--- src/rtl/kbd_event_ctrl.sv ---
// kbd_event_ctrl
//   Memory-mapped keyboard event controller. Each rising edge of dataReady
//   captures {shift, keyCode} into a small circular FIFO. Software pops events
//   through DATA, checks fill level and overflow through STATUS, and sets
//   enable / irq_en (or flushes the FIFO) through CTRL. The block also owns
//   the 12-bit LED register.
//
//   Register window (byte offsets from BASE, full 32-bit decode):
//     +0  STATUS  [0]=empty [1]=full [2]=overflow (W1C) [8 +: AW+1]=count
//     +4  DATA    [31]=valid [10:8]=shift [7:0]=keyCode; a read pops
//     +8  CTRL    [0]=enable [1]=irq_en [2]=flush (write-only strobe)
//     +12 LED     [11:0]
//
//   Ports:
//     clk_pix    system clock, rising edge
//     rst_n      asynchronous active-low reset
//     MemWrite   CPU store strobe
//     MemRead    CPU load strobe (qualifies the DATA pop)
//     dataAddr   CPU byte address
//     WriteData  CPU store data
//     ReadData   combinational read data
//     keyCode    scan code, valid while dataReady is high
//     dataReady  keyboard event level, synchronous to clk_pix
//     shift      modifier state, captured with keyCode
//     led        LED register output
//     irq        level interrupt: irq_en and FIFO not empty

module kbd_event_ctrl #(
  parameter int          DEPTH = 8,
  parameter logic [31:0] BASE  = 32'h1C0
) (
  input  logic        clk_pix,
  input  logic        rst_n,
  input  logic        MemWrite,
  input  logic        MemRead,
  input  logic [31:0] dataAddr,
  input  logic [31:0] WriteData,
  output logic [31:0] ReadData,
  input  logic [7:0]  keyCode,
  input  logic        dataReady,
  input  logic [2:0]  shift,
  output logic [11:0] led,
  output logic        irq
);

  localparam int AW = $clog2(DEPTH);
  localparam logic [AW:0] FULL_COUNT = (AW+1)'(DEPTH);

  logic [10:0]   mem [DEPTH];
  logic [AW-1:0] rdPtr;
  logic [AW-1:0] wrPtr;
  logic [AW:0]   count;
  logic          drQ;
  logic          enable;
  logic          irqEn;
  logic          overflow;
  logic [11:0]   ledReg;

  logic selStatus, selData, selCtrl, selLed;
  logic empty, full;
  logic pushReq, popReq, flush;
  logic doPush, doPop, overflowSet, overflowClr;

  assign selStatus = (dataAddr == BASE);
  assign selData   = (dataAddr == BASE + 32'd4);
  assign selCtrl   = (dataAddr == BASE + 32'd8);
  assign selLed    = (dataAddr == BASE + 32'd12);

  assign empty = (count == '0);
  assign full  = (count == FULL_COUNT);

  assign pushReq = dataReady & ~drQ & enable;
  assign popReq  = MemRead & selData & ~empty;
  assign flush   = MemWrite & selCtrl & WriteData[2];

  // Flush wins over both sides. A push into a full FIFO only succeeds when a
  // pop frees the head slot on the same edge; otherwise it is dropped and
  // flagged as overflow.
  assign doPush      = pushReq & ~flush & (~full | popReq);
  assign doPop       = popReq & ~flush;
  assign overflowSet = pushReq & ~flush & full & ~popReq;
  assign overflowClr = MemWrite & selStatus & WriteData[2];

  always_ff @(posedge clk_pix or negedge rst_n) begin
    if (!rst_n) begin
      rdPtr    <= '0;
      wrPtr    <= '0;
      count    <= '0;
      drQ      <= 1'b0;
      enable   <= 1'b1;
      irqEn    <= 1'b0;
      overflow <= 1'b0;
      ledReg   <= '0;
    end else begin
      drQ <= dataReady;

      if (flush) begin
        rdPtr <= '0;
        wrPtr <= '0;
        count <= '0;
      end else begin
        if (doPush) wrPtr <= wrPtr + 1'b1;
        if (doPop)  rdPtr <= rdPtr + 1'b1;
        unique case ({doPush, doPop})
          2'b10:   count <= count + 1'b1;
          2'b01:   count <= count - 1'b1;
          default: count <= count;
        endcase
      end

      // Set beats a same-cycle W1C so no overflow event is silently lost.
      if (flush)            overflow <= 1'b0;
      else if (overflowSet) overflow <= 1'b1;
      else if (overflowClr) overflow <= 1'b0;

      if (MemWrite && selCtrl) begin
        enable <= WriteData[0];
        irqEn  <= WriteData[1];
      end

      if (MemWrite && selLed) ledReg <= WriteData[11:0];
    end
  end

  // Storage is deliberately not reset; count/pointers define what is valid.
  always_ff @(posedge clk_pix) begin
    if (doPush) mem[wrPtr] <= {shift, keyCode};
  end

  always_comb begin
    ReadData = '0;
    if (selStatus) begin
      ReadData[0]          = empty;
      ReadData[1]          = full;
      ReadData[2]          = overflow;
      ReadData[8 +: AW+1]  = count;
    end else if (selData) begin
      if (!empty) ReadData = {1'b1, 20'b0, mem[rdPtr]};
    end else if (selCtrl) begin
      ReadData = {30'b0, irqEn, enable};
    end else if (selLed) begin
      ReadData = {20'b0, ledReg};
    end
  end

  assign led = ledReg;
  assign irq = irqEn & ~empty;

  logic unusedWriteData;
  assign unusedWriteData = ^{WriteData[31:12], WriteData[3]};

endmodule

--- config.mk ---
export PLATFORM = ihp-sg13g2
export DESIGN_NAME = kbd_event_ctrl
export DESIGN_NICKNAME = d
export VERILOG_FILES = /design/src/rtl/kbd_event_ctrl.sv
export SDC_FILE = /design/constraint.sdc
export NUM_CORES = 1
export LEC_CHECK = 0
export ABC_AREA = 1
export BUFFER_PORTS_ARGS = -buffer_cell sg13g2_buf_2
export CAP_MARGIN = 40
export CELL_PAD_IN_SITES_DETAIL_PLACEMENT = 0
export CELL_PAD_IN_SITES_GLOBAL_PLACEMENT = 1
export CORE_UTILIZATION = 24
export CTS_BUF_LIST = sg13g2_buf_4
export CTS_CLUSTER_SIZE = 8
export DETAILED_ROUTE_END_ITERATION = 10
export GPL_ROUTABILITY_DRIVEN = 0
export PLACE_DENSITY = 0.47
export RECOVER_POWER = 25
export SYNTH_ARGS = -nofsm -noshare
export SYNTH_HDL_FRONTEND = slang
export SYNTH_SLANG_ARGS = --single-unit
--- constraint.sdc ---
create_clock -name clk_pix -period 2.5 [get_ports clk_pix]
set_input_delay 0.5 -clock clk_pix [delete_from_list [all_inputs] [get_ports clk_pix]]
set_output_delay 0.5 -clock clk_pix [all_outputs]
set_load 0.01 [all_outputs]
# Yosys cells after proc, flatten, opt, wreduce, memory -nomap -nowiden
# Memory sizes are Yosys's and may differ from the RTL's.
# Cells that the tools add are included.
# op_classes
bitwise	20
mux	19
add_sub_neg	4
reduce_logical	7
eq_ne	7
# ops
cell	count
$eq 32x9->1 const B	4
$mux 32	3
$mux 20	1
$mux 3	5
$and 1x1->1	14
$mux 12	1
$mux 4	2
$pmux 4 s2	1
$add 3x1->3 const B	2
$reduce_bool 3->1	2
$mux 1	5
$mux 5	1
$not 1->1	5
$add 4x1->4 const B	1
$eq 4x4->1 const B	1
$logic_not 4->1	1
$reduce_bool 2->1	2
$sub 4x1->4 const B	1
$eq 2x1->1 const B	1
$eq 2x2->1 const B	1
$logic_and 1x1->1	2
$or 1x1->1	1
# word_totals
wordCells	66
input_bits	80
ff_bits	26
n_memories	1
out_inout_bits	45
ram_bits	88
# memory_table
name	words	width	read_ports	rd_ports_with_merged_regs	write_ports	line	source
mem	8	11	1	0	1	49	logic [10:0] mem [DEPTH];

# Depth between registers and ports, before layout
# depth
word_depth	9
mapped_depth	17
ltp_nobuf	17

# Worst setup path before layout
# No wires, ideal clock.
# synth_path
kind	input to output
start	input port dataAddr[7]
end	output port ReadData[1]
required_time_ns	2.000
arrival_time_ns	1.292
cell_stages	9
path_slack_ns	0.708
path_buffers	0
cell_sequence	nand2_1 nand2b_1 nor2_1 nand2_2 nor2_1 nand2_1 nor2_1 nand2_1 o21ai_1
# synth_between
elab_chain_len	5
word_cells_on_any_way	8
cone_classes	eq/ne: 4; mux: 4
# synth_rtl
item	line	source
start, declared	36	input logic [31:0] dataAddr,
$eq 32x9->1	67	assign selLed = (dataAddr == BASE + 32'd12);
$mux 12	141	end else if (selLed) begin
$mux 32	139	end else if (selCtrl) begin
$mux 32	137	end else if (selData) begin
$mux 3 *	132	if (selStatus) begin
end, declared	38	output logic [31:0] ReadData,
# Mark *: on every way between the ends. The rest lies on a longest branch, timed or not.

# Worst setup path after layout
# layout_path
start	register rdPtr[0]
end	output port ReadData[2]
# layout_between
elab_chain_len	4
# layout_rtl
item	line	source
start, declared	50	logic [AW-1:0] rdPtr;
start signal, assigned	103	if (doPop) rdPtr <= rdPtr + 1'b1;
$mem_v2 8x11	n/a	
$mux 32	138	if (!empty) ReadData = {1'b1, 20'b0, mem[rdPtr]};
$mux 32	137	
$mux 3	132	
# Every way passes these cells.

==> results.tsv <==
metric	value	unit
ys.flop_type	dfrbpq_1	
endpoint	ReadData[2]	
required	2.00	ns
postRouteAntennaNets	0	
cts.sinks	114	
netlist_instances	667	
status	finished with violations	
dr.pass1.iters	4	
crit_start	rdPtr[0]$_DFFE_PN0P_	
ir_worst_vdd	6.57	mV
clock_path_buffers	3	
wl	25100	µm
fin_skew	0.00930	ns
drive_gt1_share	16.6	%
final_cell_mix	nand2_1, dfrbpq_1, o21ai_1	
maxSlewHeadroom	85.4	%
synth.distinct_cells	32	
worstPathArrival	1.81	ns
clk_pin_slew	0.04	ns
worstSkewPairLatency	0.39	ns
drcViolationCount	0	
holdWs	0.243	ns
avgRoutedWirePerCell	27.3	µm
hold_path.class	in -> reg	
slew_viol_final	0	
final_common_cell	nand2_1	
regArea	5580	µm²
worstSetupStartpointType	flop	
core-area	43400	µm²
yosysSeqAreaShare	53.1	%
dp_hpwl	19800	µm
grt_pass1_wl	37800	µm
cts_root_buf	buf_4	
syn_area_per_cell	15.8	µm²
tightest_slew	0.365	ns
nets	988	
rrSetupSlack	0.69	ns
multiInputGateArea	4170	µm²
io_buffers	85	
grt_start_max_net_pins	17	
crit_path_end_kind	output port	
cpMaxStageDelayCell	dfrbpq_1	
finalSetupTns	0	ns
first_global_vias	5362	
crit_type	reg -> out	
crit-reg2reg-capture	mem[3][1]$_DFFE_PP_	
max_stage_delay	0.27	ns
viasPerCell	5.41	
crit_fanout	8	
cts_setup_buffers	0	
grt_use_total	5.65	%
drv_fanout	1	
violations	fanout limit	
cts_tree	done	
rows	55	
drtIter0Drc	182	
min_period	2.31	ns
maxCapViolCount	0	
power_density	449	nW/µm²
start_util	24.2	%
rr_worst_depth	13	
setup_viol	0	
ys_ff_latch	114	
r2r_start	count[0]$_DFFE_PN0P_	
syn2layout_area_growth	21.1	%
nWellTaps	0	
filler_cell_count	3056	
die_x	244	µm
htreeDepth	5	
yosys_warnings	1	
vias	4974	
grt_overflow_total	0	
period_share	92.3	%
p_leak	1940	nW
die-area	59700	µm²
max_freq	434	MHz
grt_setup_unrepaired	false	
die_h	244	µm
syn_area	10500	µm²
antenna_found_initial	0	
cts_buffers	49	
hold_violations	0	
io_pins	125	
worstPathCellList	nand2_1 -> inv_1 -> buf_2 -> buf_1 -> a21oi_1 -> a22oi_1 -> nand2_1 -> nand3_1 -> buf_2	
antenna_cells	0	
==> cells in the mapped netlist (3+ instances only) <==
cell / number / area (µm²)
nand2_1: 149 / 1080
dfrbpq_1: 114 / 5580
o21ai_1: 109 / 989
inv_1: 48 / 261
buf_1: 33 / 240
nor2_1: 32 / 232
a221oi_1: 19 / 276
mux2_1: 19 / 345
nand3_1: 18 / 163
nand2b_1: 16 / 145
a21oi_1: 15 / 136
buf_2: 13 / 118
nor2_2: 13 / 142
a22oi_1: 12 / 130
nand2_2: 10 / 109
a21o_1: 8 / 102
nor3_1: 8 / 72.6
nor2b_1: 7 / 63.5
buf_8: 4 / 94.3
nand3b_1: 3 / 38.1
nor4_1: 3 / 32.7
==> flip-flops by register name (all words and copies together), names as in the netlist <==
register  cells
count         4
drQ           1
enable        1
irqEn         1
led          12
mem          88
overflow      1
rdPtr         3
wrPtr         3
==> logic make-up (layout without fill, tap and decap cells) <==
logic type / Yosys count / in the layout / share of synthesized area [%]
compound gates: 163 / 163 / 15.5
xor+xnor: 3 / 3 / 0.414
buf+inv: 101 / 249 / 7.12
flops: 114 / 114 / 53.1
mux: 19 / 19 / 3.28
other cells: 2 / 107 / 0.138
simple gates: 265 / 265 / 20.5
==> power by group <==
part	total, mW	switching, mW	internal [mW]
Combinational	0.841	0.481	0.360
Sequential	3.61	0.226	3.38
Clock	1.27	0.538	0.730
==> layer usage <==
metal / track usage [%] / routed length (µm) / up-vias
Metal2: 13.6 / 13800 / 2250
Metal5: 0 / 7 / -
Metal1: - / - / 2694
Metal3: 9.28 / 11100 / 28
Metal4: 0.176 / 276 / 2
==> what timing repair did <==
action	CTS	global route
hold buffers	0	0
endpoints found under the setup margin	0	5
resized for setup	0	4
==> stage by stage <==
stage	util (%)	worst slack, ns	cell area [µm²]	power, mW	std cells
after CTS	29.4	0.0305	12800	5.77	920
after detailed placement	27.6	0.235	12000	4.49	857
after floorplan	-	0.708	11300	4.20	772
after global routing	29.4	0.00941	12700	6.05	920
after global placement	27.6	0.285	12000	4.46	857
final	29.4	0.194	12700	5.72	920
==> cell type report <==
cell class	instances	share of cell area (%)
Clock inverter	14	0.598
Timing Repair Buffer	137	9.09
Sequential cell	114	43.8
Clock buffer	49	5.58
Tie cell	107	6.09
Inverter	49	2.11
Multi-Input combinational cell	450	32.7
==> worst max-delay path: cells and delay by family (launching register included) <==
kind | cells | cell delay, ns
and+or+nand+nor | 3 | 0.29
buffers and inverters | 4 | 0.59
DFF | 1 | 0.27
AOI/OAI and AO/OA | 2 | 0.27
==> worst min-delay path by stage <==
stage | from | to | slack [ns] | cells after the start
after floorplan | mem[0][10]$_DFFE_PP_ | mem[0][10]$_DFFE_PP_ | 0.27 | 2
after global placement | mem[7][6]$_DFFE_PP_ | mem[7][6]$_DFFE_PP_ | 0.28 | 2
after detailed placement | mem[7][6]$_DFFE_PP_ | mem[7][6]$_DFFE_PP_ | 0.28 | 2
after CTS | dataReady | drQ$_DFF_PN0_ | 0.20 | 1
after global routing | dataReady | drQ$_DFF_PN0_ | 0.19 | 1
final | dataReady | drQ$_DFF_PN0_ | 0.24 | 1
Note: power is estimated with default switching activity, not from simulation.
